<file path="src/rtl/alu_pkg.sv">
// alu_pkg: ALU op encodings, FSM states and helpers shared
// by the ALU control decoder and the execute-stage ALU.
package alu_pkg;

  localparam int XLEN   = 32;
  localparam int SHAMTW = 5;

  typedef enum logic [3:0] {
    ALU_ADD  = 4'h0,
    ALU_SUB  = 4'h1,
    ALU_XOR  = 4'h2,
    ALU_OR   = 4'h3,
    ALU_AND  = 4'h4,
    ALU_SLL  = 4'h5,
    ALU_SRL  = 4'h6,
    ALU_SRA  = 4'h7,
    ALU_SLT  = 4'h8,
    ALU_SLTU = 4'h9
  } alu_op_e;

  typedef enum logic [1:0] {
    S_IDLE  = 2'd0,
    S_SHIFT = 2'd1,
    S_DONE  = 2'd2
  } state_e;

  function automatic logic is_shift(
    input logic [3:0] op
  );
    return (op == ALU_SLL) ||
           (op == ALU_SRL) ||
           (op == ALU_SRA);
  endfunction

endpackage

</file>
<file path="src/rtl/alu_shifter.sv">
// alu_shifter: 1-bit/cycle shift register with down-counter,
// or a single-cycle barrel shifter when ALU_FAST_SHIFT_EN is set.
module alu_shifter
  import alu_pkg::*;
(
  input  logic              i_clk,
  input  logic              i_rst_n,
  input  logic              i_load,
  input  logic [3:0]        i_op,
  input  logic [XLEN-1:0]   i_a,
  input  logic [SHAMTW-1:0] i_shamt,
  output logic [XLEN-1:0]   o_result,
  output logic              o_last
);

`ifdef ALU_FAST_SHIFT_EN

  logic w_unused;
  assign w_unused = ^{i_clk, i_rst_n, i_load};

  always_comb begin
    case (i_op)
      ALU_SLL: o_result = i_a << i_shamt;
      ALU_SRA: o_result = XLEN'($signed(i_a) >>> i_shamt);
      default: o_result = i_a >> i_shamt;
    endcase
  end

  assign o_last = 1'b0;

`else

  logic [XLEN-1:0]   r_data;
  logic [SHAMTW-1:0] r_cnt;
  logic [3:0]        r_op;
  logic [XLEN-1:0]   w_next;

  always_comb begin
    case (r_op)
      ALU_SLL: w_next = {r_data[XLEN-2:0], 1'b0};
      ALU_SRA: w_next = {r_data[XLEN-1], r_data[XLEN-1:1]};
      default: w_next = {1'b0, r_data[XLEN-1:1]};
    endcase
  end

  always_ff @(posedge i_clk or negedge i_rst_n) begin
    if (!i_rst_n) begin
      r_data <= '0;
      r_cnt  <= '0;
      r_op   <= '0;
    end else if (i_load) begin
      r_data <= i_a;
      r_cnt  <= i_shamt;
      r_op   <= i_op;
    end else if (r_cnt != '0) begin
      r_data <= w_next;
      r_cnt  <= r_cnt - 1'b1;
    end
  end

  // The final step's value is presented combinationally so the
  // FSM can capture it on the same edge it leaves SHIFT.
  assign o_result = w_next;
  assign o_last   = (r_cnt == SHAMTW'(1));

`endif

endmodule

</file>
<file path="src/rtl/alu_exec_unit.sv">
// alu_exec_unit: execute-stage ALU with valid/ready handshake.
// Shifts iterate 1 bit/cycle unless ALU_FAST_SHIFT_EN is defined.
module alu_exec_unit
  import alu_pkg::*;
(
  input  logic            iClk,
  input  logic            iRst_n,
  input  logic            iValid,
  output logic            oReady,
  input  logic [3:0]      iALUOP,
  input  logic [XLEN-1:0] iA,
  input  logic [XLEN-1:0] iB,
  output logic            oValid,
  input  logic            iReady,
  output logic [XLEN-1:0] oResult,
  output logic            oZero,
  output logic            oBusy
);

  state_e            r_state;
  state_e            w_next;
  state_e            w_acc_state;
  logic [XLEN-1:0]   r_result;
  logic [XLEN-1:0]   w_exec;
  logic [XLEN-1:0]   w_sh_result;
  logic [SHAMTW-1:0] w_shamt;
  logic              w_accept;
  logic              w_sh_load;
  logic              w_sh_last;

  assign w_shamt   = iB[SHAMTW-1:0];
  assign w_accept  = iValid && oReady;
  assign w_sh_load = w_accept && is_shift(iALUOP);

  alu_shifter u_shifter (
    .i_clk    (iClk),
    .i_rst_n  (iRst_n),
    .i_load   (w_sh_load),
    .i_op     (iALUOP),
    .i_a      (iA),
    .i_shamt  (w_shamt),
    .o_result (w_sh_result),
    .o_last   (w_sh_last)
  );

  always_comb begin
    w_exec = iA + iB;
    case (iALUOP)
      ALU_SUB: w_exec = iA - iB;
      ALU_XOR: w_exec = iA ^ iB;
      ALU_OR:  w_exec = iA | iB;
      ALU_AND: w_exec = iA & iB;
`ifdef ALU_FAST_SHIFT_EN
      ALU_SLL, ALU_SRL, ALU_SRA:
        w_exec = w_sh_result;
`else
      ALU_SLL, ALU_SRL, ALU_SRA:
        w_exec = iA;
`endif
      ALU_SLT:
        w_exec = {{(XLEN-1){1'b0}},
                  $signed(iA) < $signed(iB)};
      ALU_SLTU:
        w_exec = {{(XLEN-1){1'b0}}, iA < iB};
      default: w_exec = iA + iB;
    endcase
  end

`ifdef ALU_FAST_SHIFT_EN
  assign w_acc_state = S_DONE;
`else
  // A zero shift amount is a plain copy of A: no SHIFT visit.
  assign w_acc_state =
    (is_shift(iALUOP) && (w_shamt != '0)) ?
    S_SHIFT : S_DONE;
`endif

  always_ff @(posedge iClk or negedge iRst_n) begin
    if (!iRst_n) r_state <= S_IDLE;
    else         r_state <= w_next;
  end

  always_comb begin
    w_next = r_state;
    case (r_state)
      S_IDLE:
        if (w_accept) w_next = w_acc_state;
      S_SHIFT:
        if (w_sh_last) w_next = S_DONE;
      S_DONE:
        if (iReady)
          w_next = w_accept ? w_acc_state : S_IDLE;
      default: w_next = S_IDLE;
    endcase
  end

  always_comb begin
    oValid = (r_state == S_DONE);
    oBusy  = (r_state != S_IDLE);
    oReady = (r_state == S_IDLE) ||
             ((r_state == S_DONE) && iReady);
  end

  always_ff @(posedge iClk or negedge iRst_n) begin
    if (!iRst_n) begin
      r_result <= '0;
    end else if (w_accept && (w_acc_state == S_DONE)) begin
      r_result <= w_exec;
    end else if ((r_state == S_SHIFT) && w_sh_last) begin
      r_result <= w_sh_result;
    end
  end

  assign oResult = r_result;
  assign oZero   = (r_result == '0);

endmodule

</file>
<file path="config.mk">
export PLATFORM = ihp-sg13g2
export DESIGN_NAME = alu_exec_unit
export DESIGN_NICKNAME = d
export VERILOG_FILES = /design/src/rtl/alu_pkg.sv /design/src/rtl/alu_shifter.sv /design/src/rtl/alu_exec_unit.sv
export SDC_FILE = /design/constraint.sdc
export NUM_CORES = 1
export LEC_CHECK = 0
export BUFFER_PORTS_ARGS = -buffer_cell sg13g2_buf_2
export CORE_ASPECT_RATIO = 1.25
export CORE_UTILIZATION = 62
export DETAILED_ROUTE_END_ITERATION = 8
export GPL_ROUTABILITY_DRIVEN = 0
export PLACE_DENSITY = 0.93
export SLEW_MARGIN = 40
export SYNTH_ARGS = -nofsm -noshare
export SYNTH_HDL_FRONTEND = slang
export SYNTH_HIERARCHICAL = 1
export SYNTH_SLANG_ARGS = --single-unit
</file>
<file path="constraint.sdc">
create_clock -name iClk -period 3.19 [get_ports iClk]
set_clock_uncertainty 0.2 [all_clocks]
set_input_delay 0.1595 -clock iClk [delete_from_list [all_inputs] [get_ports iClk]]
set_output_delay 0.1595 -clock iClk [all_outputs]
set_load 0.02 [all_outputs]
</file>
==> out/metrics.cfg, run 1 <==
[floorplan]
dieArea_um2=39500
die_h_um=218
die_w_um=181
core_area_um2=26500
rows=48
start_util_pct=62.7
taps=0
pin_count=108

[cts]
clk_pin_slew_worst_paths_ns=0.03
holdBufCountCts=31
post_cts_resized=0
cts_setup_buffers=0
root_buffer=buf_8
cts_made_buffers=17
clock_path_buffers=2
cts_tree=built
cts_sinks=75
htreeDepth=4
clock_latency_ns=0.30

[timing]
maxSlewHeadroom_pct=77.2
finalHoldViolations=0
setup-tns-final_ns=0
period_minus_slack_ns=2.80
fin_ws_ns=0.393
post-route-period-util_pct=87.7
setup_viol=0
grt_setup_unrepaired=false
max_freq_mhz=357
drv_fanout=1
worstMarginPinSlew_ns=0.572
drv_slew=0

[power_and_ir_drop]
clockPowerShare_pct=21.0
p_leak_nw=635
p_switching_mw=1.71
pwr-share-seq_pct=40.3
intPower_mw=3.45
power_mw=5.17
p_per_area_nw_per_um2=281
p_comb_share_pct=38.6
sw_frac_of_total_pct=33.2
ir_drop_mv=4.51

[synth]
synth_area_um2=16600
ys_ff_latch=75
ys_seq_area_share_pct=22.1
ys.flop_type=dfrbpq_1
synth_fp_nets=1432
ys_types=42
avgSynthCellArea_um2=12.2
ys_warn_count=4
syn_inst=1360

[detailed_routing]
wl_um=46200
wl_metal2_um=20500
drc=0
vias_per_cell=7.37
drt_iter0_markers=1315
wl_per_cell_um=30.2
ant_nets=0
vias=11300
first_pass_iters=5
wl_metal3_um=18900
dr_wl_metal4_um=6670

[job]
maxCapViolations=0

[min_path]
hold_path.class=input pin to flop

[placement]
pre_cts_ws_ns=0.553
io_buffer_count=107
dp_hpwl_um=34400

[status]
outcome=complete, but fails checks
violations=max-fanout violations

[global_route]
antenna_found_initial=0
track_usage_pct=15.4
grt_max_degree=17
grt_first_pass_wirelength_um=70700
grt_pass1_vias=10200
overflow=0

[critical_path]
crit_arrival_ns=2.78
cp_slowest_cell=dlygate4sd3_1
crit_path_end_kind=flop
slowest_delay_ns=0.36
cp.required_ns=3.17
critPathTopFamily=compound AO/OA/AOI/OAI gates
critPathMaxFanout=8
crit_chain=dlygate4sd3_1, buf_2, buf_1, nand2b_2, a221oi_1, o21ai_1, a22oi_1, o21ai_1, and4_1, nor4_2, a221oi_1, a21oi_2, a21o_2, nand4_1, a21o_1
crit_type=input pin to flop
critPathBufInv=3
startpoint_type=input pin

[finish]
final_nets=1599
fillers=1237
area_growth_pct=10.8
drive_gt1_share_pct=11.4
diodes=0

[per-layer routing]
metal	part of all wire, %	up-vias	track usage [%]
Metal1	-	5141	-
Metal2	44	5163	40.0
Metal3	41	959	21.5
Metal4	14	18	2.67
Metal5	0.35	-	0
[logic make-up (layout without fill, tap and decap cells)]
group           count (synthesis)  count (layout)  share of synthesized area, %
compound gates                413             413                          26.0
xor+xnor                       64              64                          5.59
buf+inv                       229             399                          12.1
flops                          75              75                          22.1
mux                            48              48                          5.58
simple gates                  531             531                          28.7
[flip-flops by register name (all words and copies together), names as in the netlist]
register and cells:
u_shifter/r_data 32, r_state 2, u_shifter/r_op 4, u_shifter/r_cnt 5, oResult 32
[cell type report]
class	count	area, um^2	share of cell area [%]
sequential	75	3670	20.0
timing repair buffer	273	2460	13.4
inverter	104	570	3.10
clock buffer	17	749	4.07
multi-input combinational	1056	10900	59.4
clock inverter	5	27.2	0.148
[power groups by stage]
stage / sequential [mW] / combinational [mW] / clock [mW]
floorplan: 2.11 / 1.27 / 0
global placement: 2.05 / 1.78 / 0
detailed placement: 2.07 / 1.84 / 0
CTS: 2.07 / 1.92 / 1.08
global route: 2.11 / 2.14 / 1.12
finish: 2.08 / 2.00 / 1.09
[placed cells by master, fill, tap and decap left out, drive strengths merged, types with 16 or more instances in the layout]
master,synthesis,routed
buf,125,259
dlygate4sd3,0,31
nand2,119,119
or2,18,18
inv,104,109
nor2,92,92
and2,24,24
nor3,37,37
nor2b,72,72
a22oi,26,26
nand2b,49,49
nor4,18,18
xnor2,40,40
nand3b,20,20
o21ai,159,159
dfrbpq,75,75
a221oi,76,76
nand3,37,37
and3,16,16
xor2,24,24
a21o,25,25
mux2,48,48
a21oi,127,127
[cells in the mapped netlist, types with 3 or more instances]
cell type | number | area, um^2
buf_4 | 7 | 102
nand2_1 | 118 | 856
a221oi_1 | 76 | 1100
nor4_1 | 16 | 174
inv_1 | 102 | 555
buf_2 | 25 | 227
xor2_1 | 24 | 348
xnor2_1 | 40 | 581
nor2_1 | 89 | 646
buf_1 | 69 | 501
or2_1 | 17 | 154
buf_8 | 22 | 519
and4_1 | 4 | 58.1
and3_1 | 16 | 203
mux2_2 | 31 | 619
nor3_1 | 35 | 318
or4_1 | 4 | 58.1
mux2_1 | 17 | 308
dfrbpq_1 | 75 | 3670
nand4_1 | 15 | 163
o21ai_1 | 159 | 1440
or3_1 | 5 | 63.5
nor2b_1 | 70 | 635
nor2_2 | 3 | 32.7
a22oi_1 | 26 | 282
nand2b_1 | 48 | 435
and2_1 | 24 | 218
nand3_1 | 37 | 336
a21oi_1 | 125 | 1130
nand3b_1 | 20 | 254
a21o_1 | 24 | 305
[final timing paths]
check | to | startpoint | slack, ns | depth (start not counted)
max reg2reg | oResult[31] | u_shifter/r_cnt[2] | 0.92 | 11
min in group asynchronous | oResult[0] | iRst_n | 0.29 | 2
max | oResult[31] | iB[1] | 0.39 | 15
min | u_shifter/r_data[17] | iA[17] | 0.04 | 4
max in group asynchronous | oResult[18] | iRst_n | 1.60 | 5
min reg2reg | u_shifter/r_op[0] | u_shifter/r_op[0] | 0.12 | 1
[tightest hold or removal path, cell delays in order]
cell and delay, ns:
buf_2 0.08, buf_1 0.14, nor2b_1 0.08, a221oi_1 0.04
[through the flow]
step | hold slack (ns) | std cells | util [%] | instance area [um^2]
detailed placement | 0.0932 | 1477 | 64.7 | 17100
global placement | 0.0924 | 1477 | 64.7 | 17100
CTS | 0.00906 | 1530 | 69.5 | 18400
global route | 0.0414 | 1530 | 69.5 | 18400
finish | 0.0397 | 1530 | 69.5 | 18400
floorplan | 0.0565 | 1360 | - | 16600
No activity file was read; power rests on OpenSTA's default activity.
==> inputs of run 2 (changes only) <==
- CORE_UTILIZATION: 62 -> 50
- PLACE_DENSITY: 0.93 -> 0.79
==> out/metrics.cfg, run 2 (same netlist as run 1, synthesis figures left out) <==
[floorplan]
pin_count=108  ; unchanged
rows=53  ; +10%
taps=0  ; unchanged
dieArea_um2=47300  ; +20%
die_h_um=239  ; +9.5%
die_w_um=198  ; +9.2%
start_util_pct=50.9  ; -12 points
core_area_um2=32600  ; +23%

[power_and_ir_drop]
p_per_area_nw_per_um2=278  ; -1.1%
p_comb_share_pct=37.8  ; -0.8 points
p_leak_nw=990  ; +56%
clockPowerShare_pct=21.3  ; +0.3 points
intPower_mw=3.44  ; -0.25%
pwr-share-seq_pct=40.9  ; +0.6 points
ir_drop_mv=3.65  ; -19%
p_switching_mw=1.61  ; -6.2%
power_mw=5.05  ; -2.2%
sw_frac_of_total_pct=31.8  ; -1.3 points

[cts]
clk_pin_slew_worst_paths_ns=0.03  ; about the same
cts_tree=built
cts_made_buffers=17  ; unchanged
root_buffer=buf_8
clock_path_buffers=2  ; unchanged
htreeDepth=4  ; unchanged
cts_setup_buffers=0  ; unchanged
cts_sinks=75  ; unchanged
clock_latency_ns=0.29  ; about the same

[critical_path]
cp.required_ns=3.15  ; -0.02 ns
crit_path_end_kind=flop
critPathMaxFanout=7  ; -1
startpoint_type=input pin
crit_arrival_ns=2.68  ; -0.10 ns
crit_type=input pin to flop

[job]
maxCapViolations=0  ; unchanged

[global_route]
grt_max_degree=17  ; unchanged
overflow=0  ; unchanged
track_usage_pct=12.1  ; -3.3 points
grt_pass1_vias=10200  ; -0.38%
grt_first_pass_wirelength_um=67400  ; -4.7%
antenna_found_initial=0  ; unchanged

[placement]
pre_cts_ws_ns=0.541  ; -0.0125 ns
io_buffer_count=107  ; unchanged
place_area_um2=17100  ; -0.19%
dp_hpwl_um=35700  ; +3.7%

[detailed_routing]
drt_iter0_markers=1057  ; -20%
wl_per_cell_um=29.0  ; -4.0%
wl_um=43900  ; -5.0%
dr_wl_metal4_um=4080  ; -39%
vias=10700  ; -5.5%
first_pass_iters=5  ; unchanged
drc=0  ; unchanged
vias_per_cell=7.04  ; -4.5%
ant_nets=0  ; unchanged
wl_metal3_um=20000  ; +5.8%
wl_metal2_um=19800  ; -3.4%

[timing]
maxSlewHeadroom_pct=78.5  ; +1.3 points
finalHoldViolations=0  ; unchanged
fin_ws_ns=0.465  ; +0.0727 ns
worstMarginPinSlew_ns=0.540  ; -0.0326 ns
drv_slew=0  ; unchanged
max_freq_mhz=367  ; +2.7%
setup-tns-final_ns=0  ; unchanged
post-route-period-util_pct=85.4  ; -2.3 points
setup_viol=0  ; unchanged
grt_setup_unrepaired=false
period_minus_slack_ns=2.72  ; -0.0727 ns
drv_fanout=1  ; unchanged

[finish]
diodes=0  ; unchanged
drive_gt1_share_pct=11.4  ; -0.019 points
fillers=1922  ; +55%
final_nets=1584  ; -0.94%
layout_common_cells=o21ai_1, buf_1, a21oi_1
final_cell_area_um2=18200  ; -1.2%
final_common_cell=o21ai_1
area_growth_pct=9.55

[status]
outcome=complete, but fails checks
violations=max-fanout violations

[min_path]
hold_path.class=input pin to flop

run 2: per-stage QoR:
stage	std cells	hold WS (ns)	utilization, %
after floorplan	1360	0.0565	-
after global placement	1473	0.0971	52.4
after detailed placement	1473	0.0952	52.4
after CTS	1515	0.00352	55.8
after global routing	1515	0.00893	55.8
final	1515	0.0297	55.8
run 2: metal layers:
metal | track usage, % | share of wire (%) | vias to the layer above
Metal5 | 0 | 0.15 | -
Metal2 | 29.1 | 45 | 4934
Metal1 | - | - | 5105
Metal4 | 0.965 | 9.3 | 10
Metal3 | 19.3 | 45 | 615
run 2: critical path, cell delays in order:
cell           delay [ns]
dlygate4sd3_1        0.36
buf_2                0.10
buf_1                0.13
nand2b_2             0.14
a221oi_1             0.17
o21ai_1              0.17
a22oi_1              0.20
o21ai_1              0.21
and4_1               0.15
nor4_2               0.23
a221oi_1             0.14
a21oi_2              0.17
a21oi_1              0.10
nor3_1               0.13
a22oi_1              0.11
run 2: area by class of cell:
cell class	count	area (um^2)	share of cell area (%)
Timing Repair Buffer	258	2250	12.4
Clock inverter	5	27.2	0.150
Clock buffer	17	749	4.12
Inverter	104	570	3.13
Sequential cell	75	3670	20.2
Multi-Input combinational cell	1056	10900	60.1
run 2: power by group through the flow:
stage               clock network [mW]  registers, mW  logic [mW]
global placement                     0           2.07        1.80
floorplan                            0           2.11        1.27
CTS                               1.08           2.06        1.88
global route                      1.12           2.10        2.07
finish                            1.08           2.07        1.91
detailed placement                   0           2.07        1.84
run 2: timing repair:
item | 4_1_cts | 5_1_grt
setup endpoints to repair | 0 | 0
hold buffers | 20 | 0
resized for setup | 0 | 0
endpoints found under the hold margin | 21 | 0
run 2: path summary, 6_finish.rpt:
path	start	to	slack, ns	cells after the start
hold / removal	iA[28]	u_shifter/r_data[28]	0.03	4
max in group asynchronous	iRst_n	oResult[25]	1.77	5
min in group asynchronous	iRst_n	u_shifter/r_data[4]	0.26	2
setup / recovery	iB[1]	oResult[0]	0.47	15
setup reg to reg	r_state[0]	u_shifter/r_data[20]	1.26	8
hold reg to reg	oResult[20]	oResult[20]	0.10	2
==> inputs of run 3 (changes only) <==
- PLACE_DENSITY: 0.79 -> 0.76
==> out/metrics.cfg, run 3 (same netlist as run 1, synthesis figures left out) <==
[global_route]
use_metal3_pct=19.2  ; -0.087 points
grt_first_pass_wirelength_um=66900  ; -0.76%
grt_max_degree=17  ; unchanged
track_usage_pct=12.0  ; -0.12 points
top_usage_layer=Metal2
grtUsagemetal4_pct=0.496  ; -0.47 points
overflow=0  ; unchanged
antenna_found_initial=0  ; unchanged
grt_pass1_vias=10100  ; -0.67%
grtUsagemetal2_pct=29.1  ; -0.037 points

[cts]
clock_latency_ns=0.29  ; about the same
cts_tree=built
cts_made_buffers=17  ; unchanged
cts_setup_buffers=0  ; unchanged
clk_pin_slew_worst_paths_ns=0.03  ; about the same
cts_sinks=75  ; unchanged
post_cts_resized=0  ; unchanged
htreeDepth=4  ; unchanged
root_buffer=buf_8
clock_path_buffers=2  ; unchanged
holdBufCountCts=25  ; +25%

[floorplan]
pin_count=108  ; unchanged
dieArea_um2=47300  ; unchanged
die_h_um=239  ; unchanged
taps=0  ; unchanged
rows=53  ; unchanged
start_util_pct=50.9  ; unchanged
core_area_um2=32600  ; unchanged
die_w_um=198  ; unchanged

[timing]
maxSlewHeadroom_pct=77.1  ; -1.4 points
finalHoldViolations=0  ; unchanged
max_freq_mhz=374  ; +1.9%
grt_setup_unrepaired=false
setup-tns-final_ns=0  ; unchanged
hold_ws_ns=0.0502  ; +0.0205 ns
setup_viol=0  ; unchanged
worstMarginPinSlew_ns=0.574  ; +0.0340 ns
drv_fanout=1  ; unchanged
post-route-period-util_pct=83.8  ; -1.6 points
period_minus_slack_ns=2.67  ; -0.0508 ns
drv_slew=0  ; unchanged

[detailed_routing]
ant_nets=0  ; unchanged
vias=10600  ; -0.53%
drc=0  ; unchanged
dr_wl_metal4_um=3350  ; -18%
wl_metal3_um=19600  ; -1.9%
first_pass_iters=5  ; unchanged
wl_um=43400  ; -1.2%
wl_metal2_um=20300  ; +2.6%
drt_iter0_markers=1038  ; -1.8%
wl_per_cell_um=28.5  ; -1.7%
vias_per_cell=6.96  ; -1.1%

[status]
outcome=complete, but fails checks
violations=max-fanout violations

[finish]
fin_util_pct=56.1  ; +0.32 points
area_growth_pct=10.2
final_nets=1592  ; +0.51%
diodes=0  ; unchanged
layout_common_cells=o21ai_1, buf_1, a21oi_1
drive_gt1_share_pct=11.4  ; -0.060 points
final_common_cell=o21ai_1

[critical_path]
critPathBufInv=3  ; unchanged
slowest_delay_ns=0.35  ; about the same
crit_arrival_ns=2.64  ; -0.04 ns
crit_path_end_kind=flop
startpoint_type=input pin
cp_slowest_cell=dlygate4sd3_1
crit_type=input pin to flop
critPathTopFamily=compound AO/OA/AOI/OAI gates
rrSetupSlack_ns=1.21  ; -0.05 ns
critPathMaxFanout=7  ; unchanged
cp.required_ns=3.15  ; about the same
crit_chain=dlygate4sd3_1, buf_2, buf_1, xor2_1, nor3_2, nand3_1, a22oi_1, o21ai_1, and4_1, nor4_2, a221oi_1, a21oi_2, xor2_1, a221oi_1, a22oi_1

[power_and_ir_drop]
ir_drop_mv=4.79  ; +31%
p_per_area_nw_per_um2=275  ; -0.78%
power_mw=5.04  ; -0.21%
p_leak_nw=988  ; -0.20%

[min_path]
hold_path.class=input pin to flop

[job]
maxCapViolations=0  ; unchanged

[placement]
dp_hpwl_um=35400  ; -0.72%
io_buffer_count=107  ; unchanged

==> run 3: cell count changes in the layout (fill, tap and decap cells not counted) <==
cell	before	now
dlygate4sd3_1	20	25
buf_1	131	134
==> run 3: cell type report <==
cell class                 instances  area [um^2]
clock inverter                     5         27.2
timing repair buffer             266         2350
fill                            1908        14300
inverter                         104          570
clock buffer                      17          749
multi-input combinational       1056        10900
sequential                        75         3670
==> run 3: per-layer routing <==
metal / share of wire, % / vias to the layer above
Metal4: 7.7 / 11
Metal1: - / 5120
Metal3: 45 / 528
Metal2: 47 / 4948
Metal5: 0.29 / -
==> run 3: worst reg2reg max path, stage delays in order (launching register included) <==
cell	delay [ns]
dfrbpq_1	0.19
a21oi_1	0.12
and4_1	0.19
buf_1	0.20
buf_1	0.23
buf_1	0.16
buf_1	0.14
buf_1	0.16
nor2b_1	0.18
a221oi_1	0.07
==> run 3: final timing paths <==
path / start / endpoint / cells after the start
hold / removal: iA[3] / u_shifter/r_data[3] / 4
setup reg to reg: r_state[1] / u_shifter/r_data[9] / 9
max in group asynchronous: iRst_n / oResult[21] / 5
setup / recovery: iA[8] / oResult[30] / 15
min in group asynchronous: iRst_n / u_shifter/r_data[3] / 2
hold reg to reg: oResult[10] / oResult[10] / 2
==> run 3: power by group <==
group          internal, mW  switching (mW)  total (mW)
Combinational         0.820            1.09        1.91
Clock                 0.754           0.316        1.07
Sequential             1.87           0.193        2.06
==> run 3: stage by stage <==
step                      cell area [um^2]  std cells  setup WS (ns)
final                                18300       1523          0.516
after global routing                 18300       1523          0.357
after CTS                            18300       1523          0.565
after detailed placement             17100       1476          0.623
after global placement               17100       1476          0.686
after floorplan                      16600       1360           1.14
